<file path="config.mk">
export PLATFORM = ihp-sg13g2
export DESIGN_NAME = operand_stack_flat
export DESIGN_NICKNAME = d
export VERILOG_FILES = /design/src/rtl/operand_stack_if.sv /design/src/rtl/operand_stack.sv /design/src/flat_wrapper.sv
export SDC_FILE = /design/constraint.sdc
export NUM_CORES = 1
export LEC_CHECK = 0
export BUFFER_PORTS_ARGS = -buffer_cell sg13g2_buf_2
export CAP_MARGIN = 5
export CORE_UTILIZATION = 55
export CTS_BUF_LIST = sg13g2_buf_8 sg13g2_buf_16
export CTS_CLUSTER_DIAMETER = 200
export CTS_CLUSTER_SIZE = 5
export DETAILED_ROUTE_END_ITERATION = 10
export GPL_TIMING_DRIVEN = 0
export PLACE_DENSITY = 0.77
export SYNTH_ARGS = -nofsm -noshare
export SYNTH_HDL_FRONTEND = slang
export SYNTH_SLANG_ARGS = --single-unit
</file>
<file path="constraint.sdc">
create_clock -name clk -period 2.15 [get_ports clk]
set_input_delay 0.5375 -clock clk [delete_from_list [all_inputs] [get_ports clk]]
set_output_delay 0.5375 -clock clk [all_outputs]
set_load 0.005 [all_outputs]
</file>
<file path="src/rtl/operand_stack_if.sv">
// Command/data bundle between the stack datapath controller and operand_stack.
//   master: drives cmd_valid, cmd, push_data, alu_result; observes stack outputs.
//   slave : operand_stack side; drives operand_a/b, tos, count, empty, full, err, err_sticky.
interface operand_stack_if #(
  parameter int unsigned DATA_SIZE = 11,
  parameter int unsigned ADDR_SIZE = 4
);
  logic                 cmd_valid;
  logic [2:0]           cmd;
  logic [DATA_SIZE-1:0] push_data;
  logic [DATA_SIZE-1:0] alu_result;
  logic [DATA_SIZE-1:0] operand_a;
  logic [DATA_SIZE-1:0] operand_b;
  logic [DATA_SIZE-1:0] tos;
  logic [ADDR_SIZE:0]   count;
  logic                 empty;
  logic                 full;
  logic                 err;
  logic                 err_sticky;

  modport master (
    output cmd_valid, cmd, push_data, alu_result,
    input  operand_a, operand_b, tos, count, empty, full, err, err_sticky
  );

  modport slave (
    input  cmd_valid, cmd, push_data, alu_result,
    output operand_a, operand_b, tos, count, empty, full, err, err_sticky
  );
endinterface

</file>
<file path="src/rtl/operand_stack.sv">
// LIFO operand stack feeding the ALU. One command per clock:
// NOP, PUSH, POP, BINOP, UNOP, DUP, SWAP, CLR. Overflow/underflow reject the command,
// leave state untouched and raise a one-cycle err plus err_sticky.
// Ports:
//   clk    : rising-edge clock
//   reset  : synchronous active-high reset (priority over any command)
//   bus_io : operand_stack_if slave modport (command inputs, ALU operands, status)
module operand_stack #(
  parameter int unsigned DATA_SIZE = 11,
  parameter int unsigned ADDR_SIZE = 4
) (
  input logic             clk,
  input logic             reset,
  operand_stack_if.slave  bus_io
);

  localparam int unsigned Depth = 2 ** ADDR_SIZE;
  localparam int unsigned CntW  = ADDR_SIZE + 1;

  typedef logic [CntW-1:0]      cnt_t;
  typedef logic [DATA_SIZE-1:0] data_t;
  typedef logic [ADDR_SIZE-1:0] idx_t;

  localparam logic [2:0] CmdNop   = 3'd0;
  localparam logic [2:0] CmdPush  = 3'd1;
  localparam logic [2:0] CmdPop   = 3'd2;
  localparam logic [2:0] CmdBinop = 3'd3;
  localparam logic [2:0] CmdUnop  = 3'd4;
  localparam logic [2:0] CmdDup   = 3'd5;
  localparam logic [2:0] CmdSwap  = 3'd6;
  localparam logic [2:0] CmdClr   = 3'd7;

  data_t mem_q [Depth];
  cnt_t  count_q, count_d;
  logic  err_q, err_d;
  logic  sticky_q, sticky_d;

  cnt_t  cnt_m1, cnt_m2;
  idx_t  idx_free, idx_top, idx_nos;
  logic  has1, has2, is_full;
  data_t tos_val, nos_val;
  logic  illegal;

  // Two write ports so SWAP can exchange TOS and NOS in a single cycle.
  logic  wr0_en, wr1_en;
  idx_t  wr0_idx, wr1_idx;
  data_t wr0_data, wr1_data;

  assign cnt_m1   = count_q - cnt_t'(1);
  assign cnt_m2   = count_q - cnt_t'(2);
  assign idx_free = count_q[ADDR_SIZE-1:0];
  assign idx_top  = cnt_m1[ADDR_SIZE-1:0];
  assign idx_nos  = cnt_m2[ADDR_SIZE-1:0];

  assign has1    = (count_q != cnt_t'(0));
  assign has2    = (count_q >= cnt_t'(2));
  assign is_full = (count_q == cnt_t'(Depth));

  // Missing entries read as zero.
  assign tos_val = has1 ? mem_q[idx_top] : '0;
  assign nos_val = has2 ? mem_q[idx_nos] : '0;

  // B is always TOS so that A-B = NOS-TOS; a unary op acts on A, so A switches to TOS.
  assign bus_io.operand_b  = tos_val;
  assign bus_io.operand_a  = (bus_io.cmd_valid && (bus_io.cmd == CmdUnop)) ? tos_val : nos_val;
  assign bus_io.tos        = tos_val;
  assign bus_io.count      = count_q;
  assign bus_io.empty      = !has1;
  assign bus_io.full       = is_full;
  assign bus_io.err        = err_q;
  assign bus_io.err_sticky = sticky_q;

  always_comb begin
    count_d  = count_q;
    err_d    = 1'b0;
    sticky_d = sticky_q;
    illegal  = 1'b0;
    wr0_en   = 1'b0;
    wr0_idx  = idx_free;
    wr0_data = bus_io.push_data;
    wr1_en   = 1'b0;
    wr1_idx  = idx_nos;
    wr1_data = tos_val;

    if (bus_io.cmd_valid) begin
      case (bus_io.cmd)
        CmdNop: ;
        CmdPush: begin
          if (is_full) begin
            illegal = 1'b1;
          end else begin
            wr0_en  = 1'b1;
            count_d = count_q + cnt_t'(1);
          end
        end
        CmdPop: begin
          if (!has1) illegal = 1'b1;
          else       count_d = cnt_m1;
        end
        CmdBinop: begin
          if (!has2) begin
            illegal = 1'b1;
          end else begin
            wr0_en   = 1'b1;
            wr0_idx  = idx_nos;
            wr0_data = bus_io.alu_result;
            count_d  = cnt_m1;
          end
        end
        CmdUnop: begin
          if (!has1) begin
            illegal = 1'b1;
          end else begin
            wr0_en   = 1'b1;
            wr0_idx  = idx_top;
            wr0_data = bus_io.alu_result;
          end
        end
        CmdDup: begin
          if (!has1 || is_full) begin
            illegal = 1'b1;
          end else begin
            wr0_en   = 1'b1;
            wr0_data = tos_val;
            count_d  = count_q + cnt_t'(1);
          end
        end
        CmdSwap: begin
          if (!has2) begin
            illegal = 1'b1;
          end else begin
            wr0_en   = 1'b1;
            wr0_idx  = idx_top;
            wr0_data = nos_val;
            wr1_en   = 1'b1;
            wr1_idx  = idx_nos;
            wr1_data = tos_val;
          end
        end
        CmdClr: begin
          count_d  = '0;
          sticky_d = 1'b0;
        end
        default: ;
      endcase
    end

    if (illegal) begin
      err_d    = 1'b1;
      sticky_d = 1'b1;
    end
  end

  always_ff @(posedge clk) begin
    if (reset) begin
      count_q  <= '0;
      err_q    <= 1'b0;
      sticky_q <= 1'b0;
    end else begin
      count_q  <= count_d;
      err_q    <= err_d;
      sticky_q <= sticky_d;
    end
  end

  // Entry storage has no reset; the count alone decides what is valid.
  always_ff @(posedge clk) begin
    if (!reset) begin
      if (wr0_en) mem_q[wr0_idx] <= wr0_data;
      if (wr1_en) mem_q[wr1_idx] <= wr1_data;
    end
  end

endmodule
</file>
<file path="src/flat_wrapper.sv">
// flat-port wrapper written by rule: the top's interface ports become plain ports
module operand_stack_flat 
#(
  parameter int unsigned DATA_SIZE = 11,
  parameter int unsigned ADDR_SIZE = 4
)
  (clk, reset, bus_io_cmd_valid, bus_io_cmd, bus_io_push_data, bus_io_alu_result, bus_io_operand_a, bus_io_operand_b, bus_io_tos, bus_io_count, bus_io_empty, bus_io_full, bus_io_err, bus_io_err_sticky);
  operand_stack_if #(.DATA_SIZE(DATA_SIZE), .ADDR_SIZE(ADDR_SIZE)) bus_io_i ();
  input logic clk;
  input logic reset;
  input wire logic [$bits(bus_io_i.cmd_valid)-1:0] bus_io_cmd_valid;
  input wire logic [$bits(bus_io_i.cmd)-1:0] bus_io_cmd;
  input wire logic [$bits(bus_io_i.push_data)-1:0] bus_io_push_data;
  input wire logic [$bits(bus_io_i.alu_result)-1:0] bus_io_alu_result;
  output wire logic [$bits(bus_io_i.operand_a)-1:0] bus_io_operand_a;
  output wire logic [$bits(bus_io_i.operand_b)-1:0] bus_io_operand_b;
  output wire logic [$bits(bus_io_i.tos)-1:0] bus_io_tos;
  output wire logic [$bits(bus_io_i.count)-1:0] bus_io_count;
  output wire logic [$bits(bus_io_i.empty)-1:0] bus_io_empty;
  output wire logic [$bits(bus_io_i.full)-1:0] bus_io_full;
  output wire logic [$bits(bus_io_i.err)-1:0] bus_io_err;
  output wire logic [$bits(bus_io_i.err_sticky)-1:0] bus_io_err_sticky;
  assign bus_io_i.cmd_valid = bus_io_cmd_valid;
  assign bus_io_i.cmd = bus_io_cmd;
  assign bus_io_i.push_data = bus_io_push_data;
  assign bus_io_i.alu_result = bus_io_alu_result;
  assign bus_io_operand_a = bus_io_i.operand_a;
  assign bus_io_operand_b = bus_io_i.operand_b;
  assign bus_io_tos = bus_io_i.tos;
  assign bus_io_count = bus_io_i.count;
  assign bus_io_empty = bus_io_i.empty;
  assign bus_io_full = bus_io_i.full;
  assign bus_io_err = bus_io_i.err;
  assign bus_io_err_sticky = bus_io_i.err_sticky;
  operand_stack #(.DATA_SIZE(DATA_SIZE), .ADDR_SIZE(ADDR_SIZE)) u_core (.clk(clk), .reset(reset), .bus_io(bus_io_i));
endmodule
</file>
---- After elaboration in Yosys (flattened, before gate mapping) ----
Memory sizes are Yosys's and may differ from the RTL's.
Index checks and enable logic that the tools add are counted.
Widths: inputs -> output; s select.
cells by class
  mux-type cells .......................... 43
  equal/unequal tests ..................... 12
  $lt $le $gt $ge ......................... 1
  add/sub/neg operators ................... 3
  reduce and logical (&&, ||, !) cells .... 11
operators with widths
  cell                 number
  $mux 11              8
  $pmux 11 s4          1
  $pmux 5 s5           1
  $mux 1               22
  $mux 5               4
  $mux 4               4
  $eq 3x3->1 const B   4
  $pmux 4 s3           1
  $reduce_bool 5->1    2
  $pmux 1 s4           2
  $eq 3x2->1 const B   2
  $reduce_and 6->1     1
  $add 5x1->5 const B  1
  $eq 5x5->1 const B   1
  $ge 5x2->1 const B   1
  $sub 5x1->5 const B  1
  $ne 2x1->1 const B   2
  $ne 2x2->1 const B   2
  $reduce_bool 2->1    2
  $reduce_or 2->1      2
  $sub 4x2->4 const B  1
  $eq 3x1->1 const B   1
  $reduce_and 2->1     1
  $logic_and 1x1->1    1
  2 further kinds      2
storage, ports and cells
  bits in writable memories ............... 176
  memories kept ........................... 1
  word-level logic and storage cells ...... 74
  register bits ........................... 7
memories
  memory        words  width  rd ports  clocked after Yosys merged registers in  write ports  RTL line             source
  u_core.mem_q  16     11     2         0                                        2            operand_stack.sv:33  data_t mem_q [Depth];

---- Logic depth before layout (Yosys ltp) ----
Gate-level depths: netlist (run 1).
  depth after elaboration ................. 9
  depth in mapped cells ................... 14
  mapped depth without buffers ............ 8

---- Least setup slack after synthesis (run 1) ----
No wires, ideal clock.
  kind .................................... register to output
  from .................................... register u_core.count_q[0], in the netlist u_core.bus_io.count[0]
  to ...................................... output bus_io_operand_a[0]
  path buffers ............................ 5
  cell stages (with the launch flop) ...... 12
  setup slack ............................. 0.079 ns
  arrival ................................. 1.534 ns
  required time ........................... 1.612 ns
  cell sequence ........................... dfrbpq_1 buf_16 or2_1 buf_8 xnor2_1 buf_8 mux4_1 and2_1 buf_2 buf_2 a22oi_1 inv_1
between the ends
  word-level cells in the longest chain between the ends .. 4
  elaborated cells on any way between the ends .. 8
RTL lines
  what                      RTL line              source
  start: declaration        operand_stack.sv:34   cnt_t count_q, count_d;
  start signal: assignment  operand_stack.sv:160  count_q <= count_d;
  $sub 5x1->5               operand_stack.sv:49   assign cnt_m1 = count_q - cnt_t'(1);
  $mem_v2 16x11             --
  $mux 11 *                 operand_stack.sv:60   assign tos_val = has1 ? mem_q[idx_top] : '0;
  via bus_io_operand_b[0]   flat_wrapper.sv:16    output wire logic [$bits(bus_io_i.operand_b)-1:0] bus_io_operand_b;
  $mux 11 *                 operand_stack.sv:65   assign bus_io.operand_a = (bus_io.cmd_valid && (bus_io.cmd == CmdUnop)) ? tos_val : nos_val;
  end: declaration          flat_wrapper.sv:15    output wire logic [$bits(bus_io_i.operand_a)-1:0] bus_io_operand_a;
Mark *: on every way through the listed nets, which the timed path passes. The rest lies on a longest branch.

==> results of run 1 <==
report_power, final:
group	internal, mW	total [mW]	switching (mW)
clock network	2.23	3.61	1.38
logic	2.28	4.32	2.03
registers	5.18	5.53	0.352
total	9.70	13.5	3.77
through the flow:
step | instances | TNS [ps] | utilization (%)
2_1_floorplan | 1463 | 0 | -
3_3_place_gp | 1529 | -11310 | 60.6
3_5_place_dp | 1679 | -281270 | 63.3
4_1_cts | 1936 | -20800 | 80.3
5_1_grt | 2081 | -66640 | 85.7
6_report | 2081 | -68350 | 85.7
cell type report:
class | instances | share of cell area [%]
clock inverter | 9 | 0.141
clock buffer | 49 | 4.32
inverter | 22 | 0.381
tie | 183 | 3.82
sequential | 183 | 25.8
buffer | 156 | 8.76
timing repair buffer | 583 | 23.2
multi-input combinational | 896 | 33.6
what timing repair did:
item                                    in CTS  in global routing
resized for setup                          456                216
hold buffers                                 0                  0
endpoints found under the setup margin     214                208
pin swaps                                   68                125
setup buffers                              239                201
path summary, 6_finish.rpt:
kind | startpoint | to
setup reg to reg | u_core.bus_io.count[1] | u_core.mem_q[3][4]
hold / removal | u_core.bus_io.err_sticky | u_core.bus_io.err_sticky
hold reg to reg | u_core.bus_io.err_sticky | u_core.bus_io.err_sticky
setup / recovery | u_core.bus_io.count[1] | u_core.mem_q[3][4]
worst reg2reg max path: stages, from the launching register on:
cell and delay (ps):
dfrbpq_2 220, buf_8 100, buf_16 90, buf_16 90, buf_16 80, buf_16 80
buf_16 80, mux4_1 270, mux4_1 220, and2_2 140, buf_1 90, buf_1 80
buf_1 70, buf_1 70, buf_1 70, buf_1 70, buf_1 70, buf_1 90
buf_1 100, buf_1 80, buf_1 70, buf_1 80, buf_1 70, buf_1 70
buf_1 70, buf_1 100, a22oi_1 90, o21ai_1 70
flip-flops by register name, indices dropped and copies added (netlist names):
register                  count
u_core.bus_io.err_sticky      1
u_core.bus_io.count           5
u_core.mem_q                176
u_core.bus_io.err             1
logic make-up after synthesis:
logic type	after synthesis
other	1
XOR/XNOR	5
multiplexers	105
buffers and inverters	201
flip-flops	183
AND/OR/NAND/NOR	293
AO/OA/AOI/OAI	493
placed cells by master, fill, tap and decap left out, types with 5 or more instances in the layout:
cell      Yosys  layout
nor4_2       18      20
nand2b_2      2       5
and2_2        0      14
buf_2        64     146
inv_1        19      26
nand2_2       0       7
nand2_1      77      70
o21ai_1     213     213
a22oi_1     209     209
nor2b_1      17      15
nor3_2        2      10
nand3_1      11      11
nand4_1       7       7
nor3_1       15       7
mux4_1       82      82
buf_8        28     131
a21oi_1      36      23
a21oi_2       3      16
tiehi         1     183
nand2b_1     18      15
buf_16        1     104
dfrbpq_1    183     180
mux2_1       23      23
nor2_2        4      29
and2_1       43      29
nor2_1       57      32
buf_1        46     332
xnor2_1       5       5
a221oi_1     17      17
or2_1         8       8
a21o_1       15      15
buf_4        40      75
routing by layer:
layer / up-vias / global-route usage [%] / routed length [µm]
Metal5: - / 0.604 / 7200
Metal3: 3334 / 31.3 / 41500
Metal1: 6483 / - / -
Metal2: 8291 / 49.6 / 38400
Metal4: 850 / 10.9 / 32900
==> results.ini, run 1 <==
[status]
status=finished with violations
violations=max-fanout violations, negative setup slack

[worst_setup_path]
path_depth=27
worst_path_largest_cell_delay_ps=260
r2r_slack_ps=-750
worst-path-buf-inv=22
reg2reg_depth=27
end_kind=flip-flop
start_kind=flip-flop
critical_path_class=reg2reg
critPathMaxFanout=6
crit_top_cell=buf_1
critical_path_required_ps=2390
crit_family=buffers and inverters
cp_slowest_cell=mux4_1
critPathArrivalTime_ps=3140

[synthesis]
ys_ff_latch=183
synthDistinctLibCells=39
synth_largest_area_cell=dfrbpq_1
synthTopCellsByCount=213 x o21ai_1, 209 x a22oi_1, 183 x dfrbpq_1, 82 x mux4_1, 77 x nand2_1
yosysMostFrequentCell=o21ai_1
synth_xor_area_share_pct=0.320
synth.top_cell.area_share_pct=39.6
synth_compound_area_share_pct=22.1
synth.avg_cell_area_um2=17.7
synth.yosys.seq_area_share_pct=39.6
synth_comb_area_leader=compound AO/OA/AOI/OAI gates
synth-simple-area-share_pct=12.1
synthFlopType=dfrbpq_1
syn_area_um2=22700
yosysWarningCount=1
synthCells=1281
synth.area.top_cells=dfrbpq_1 40%, mux4_1 14%, a22oi_1 10%
synth_mux_area_share_pct=15.6

[sta]
drv_fanout=1
rsz0062_at_grt=yes
fin_ws_ps=-753
hold_viol=0
maxSlewViolCount=0
whs_ps=305
skew_ps=13.2
fin_crit_ps=2900
fin_crit_sh_pct=135
setup-violations-final=209
fmax_mhz=345
worstMarginPinSlew_ps=457
relSlewSlack_pct=81.8

[power_and_ir_drop]
p_leak_nw=836
power_mw=13.5
vdd_drop_max_mv=8.36
powerDensity_nw_per_um2=387

[place]
dpl_worst_slack_ps=-2070
hpwl_mm=59.0
dpl_cell_area_um2=25700
gp_congestion=0.578
io_buffers=66

[floorplanning]
tap_cells=0
core-area_um2=40600
die_h_um=238
initial_core_util_pct=55.9
ioPinCount=70
row_count=53
die_x_um=238
die-area_um2=56700

[cts]
htreeDepth=5
clock_latency_ps=390
cts.sinks=183
cts_tree=done
cts_buffers=49
clockRootBuffer=buf_8
clk_pin_slew_ps=40
cts.path.max_buffers=3

[routing]
firstDrtPassIters=8
vias=19000
post_drt_wl_per_cell_um=57.6
via_per_inst=9.11
wl_mm=120
dr.first_iter.drc_count=3829
ant_nets=0
drc_errors=0

[global_routing]
antenna_found_initial=0
track_usage_pct=22.3
grt_pass1_wl_mm=138
grt_max_degree=17
overflow=0
first_global_vias=15100

[min_path]
min_path_cells=2
worst_hold_path_type=reg2reg

[cells_and_area]
fill_cells=969
area_growth_pct=53.5
design_area_um2=34800
antenna_cells=0
nNetsFinal=2102
area.sequential_um2=8970
layout-drive-gt1-share_pct=27.3
multi_input_area_um2=11700

[job]
max-cap-violations=0

(Power assumes the default switching activity.)
==> inputs of run 2 (changes only) <==
--- a/config.mk
+++ b/config.mk
@@ -5,10 +5,10 @@
 export SDC_FILE = /design/constraint.sdc
 export NUM_CORES = 1
 export LEC_CHECK = 0
-export BUFFER_PORTS_ARGS = -buffer_cell sg13g2_buf_2
+export BUFFER_PORTS_ARGS = -buffer_cell sg13g2_buf_1
 export CAP_MARGIN = 5
 export CORE_UTILIZATION = 55
-export CTS_BUF_LIST = sg13g2_buf_8 sg13g2_buf_16
+export CTS_BUF_LIST = sg13g2_buf_4 sg13g2_buf_8
 export CTS_CLUSTER_DIAMETER = 200
 export CTS_CLUSTER_SIZE = 5
 export DETAILED_ROUTE_END_ITERATION = 10
==> run 2 against run 1 <==
The run still ends with max-fanout violations, negative setup slack unresolved. Non-clock buffer count is 4 lower. Cell count shrank 0.19%. Core utilization grew 0.51 points. Sequential cell count is the same. Sequential share of layout area fell by 0.15 points. Sequential power is essentially flat.
==> results.ini, run 2 (same netlist as run 1, synthesis figures left out) <==
[cells_and_area]
top_register=u_core.mem_q
area_growth_pct=54.4
final_cells=2077
final_util_pct=86.3
final_cell_mix=317 x buf_1, 213 x o21ai_1, 209 x a22oi_1
antenna_cells=0
layout-drive-gt1-share_pct=28.5
fill_cells=948
nNetsFinal=2098
final_common_cell=buf_1
multi_input_area_um2=11700
largest_reg_flops=176
area.sequential_um2=8970
design_area_um2=35000

[cts]
cts_buffers=49
cts.path.max_buffers=3
postCtsHoldBufs=0
clock_latency_ps=340
htreeDepth=5
cts.sinks=183
clk_pin_slew_ps=30
cts_tree=done
clockRootBuffer=buf_8

[floorplanning]
die_x_um=238
die_h_um=238
initial_core_util_pct=55.9
die-area_um2=56700
tap_cells=0
ioPinCount=70
core-area_um2=40600
row_count=53

[place]
gp_congestion=0.581
dpl_cell_area_um2=25600
dp.cells=1678
io_buffers=66
hpwl_mm=58.8
dpl_worst_slack_ps=-2090

[sta]
finalSetupTns_ps=-72510
whs_ps=321
hold_viol=0
skew_ps=28.1
drv_fanout=1
rsz0062_at_grt=yes
worstMarginPinSlew_ps=387
relSlewSlack_pct=84.6
fin_crit_ps=2930
fmax_mhz=342
maxSlewViolCount=0
fin_ws_ps=-777
setup-violations-final=209
fin_crit_sh_pct=136

[status]
status=finished with violations
violations=max-fanout violations, negative setup slack

[routing]
via_per_inst=9.15
drc_errors=0
vias=19000
ant_nets=0
post_drt_wl_per_cell_um=57.9
firstDrtPassIters=8
dr.first_iter.drc_count=4176
wl_mm=120

[worst_setup_path]
critPathMaxFanout=7
critical_path_class=reg2reg
start_kind=flip-flop
end_kind=flip-flop
critical_path_required_ps=2320
critPathArrivalTime_ps=3100

[global_routing]
antenna_found_initial=0
first_global_vias=15000
grt_max_degree=17
grt_pass1_wl_mm=135
overflow=0
track_usage_pct=21.9

[power_and_ir_drop]
combPwrFrac_pct=34.5
p_sw_mw=3.73
powerDensity_nw_per_um2=373
p_leak_nw=833
power_frac_seq_pct=42.4
power_mw=13.0
vdd_drop_max_mv=8.73
internal_power_mw=9.31
p_sw_share_pct=28.6
clkPwrFrac_pct=23.1

[job]
max-cap-violations=0

[min_path]
worst_hold_path_type=reg2reg

-- run 2: path summary, 6_finish.rpt --
| kind | cells past startpoint | to | slack (ps) | startpoint |
|---|---|---|---|---|
| worst max-delay path | 24 | u_core.mem_q[0][1] | -780 | u_core.bus_io.count[0] |
| worst min register to register | 2 | u_core.bus_io.err_sticky | 320 | u_core.bus_io.err_sticky |
| worst min-delay path | 2 | u_core.bus_io.err_sticky | 320 | u_core.bus_io.err_sticky |
| worst max register to register | 24 | u_core.mem_q[0][1] | -780 | u_core.bus_io.count[0] |
-- run 2: layer usage --
layer   track usage, %  wire [µm]  vias up
Metal5            1.74       6470        -
Metal4            11.6      32100      947
Metal3            29.4      42500     3249
Metal2            47.9      39100     8322
Metal1               -          -     6483
-- run 2: final cells by class --
type,instances,share of cell area (%)
tie,183,3.79
clock inverter,9,0.140
buffer,155,8.22
timing repair buffer,580,25.1
sequential,183,25.6
inverter,22,0.399
multi-input combinational,896,33.4
clock buffer,49,3.30
-- run 2: power by group through the flow --
| stage | registers, mW | logic, mW | clock network (mW) |
|---|---|---|---|
| final | 5.53 | 4.51 | 3.01 |
| after global routing | 5.53 | 4.49 | 3.05 |
| after CTS | 5.42 | 3.42 | 2.75 |
| after detailed placement | 5.46 | 2.40 | 0 |
| after global placement | 5.44 | 2.23 | 0 |
| after floorplan | 5.36 | 1.73 | 0 |
-- run 2: repair_timing --
item,4_1_cts,5_1_grt
pin swaps,70,159
endpoints found under the hold margin,0,0
resized for setup,504,309
setup endpoints to repair,214,207
setup buffers,212,217
-- run 2: worst max-delay path: stages (launching register included) --
cell and delay, ps:
dfrbpq_2 260, buf_8 120, buf_16 80, buf_16 70, buf_16 70, buf_1 120
mux4_1 290, mux2_1 200, a21oi_2 130, buf_1 110, buf_1 100, buf_2 90
buf_2 70, buf_2 70, buf_2 60, buf_2 70, buf_2 70, buf_2 80
nor2b_1 50, a221oi_1 130, nor2b_1 150, buf_4 130, buf_2 90, buf_8 80
o21ai_1 100
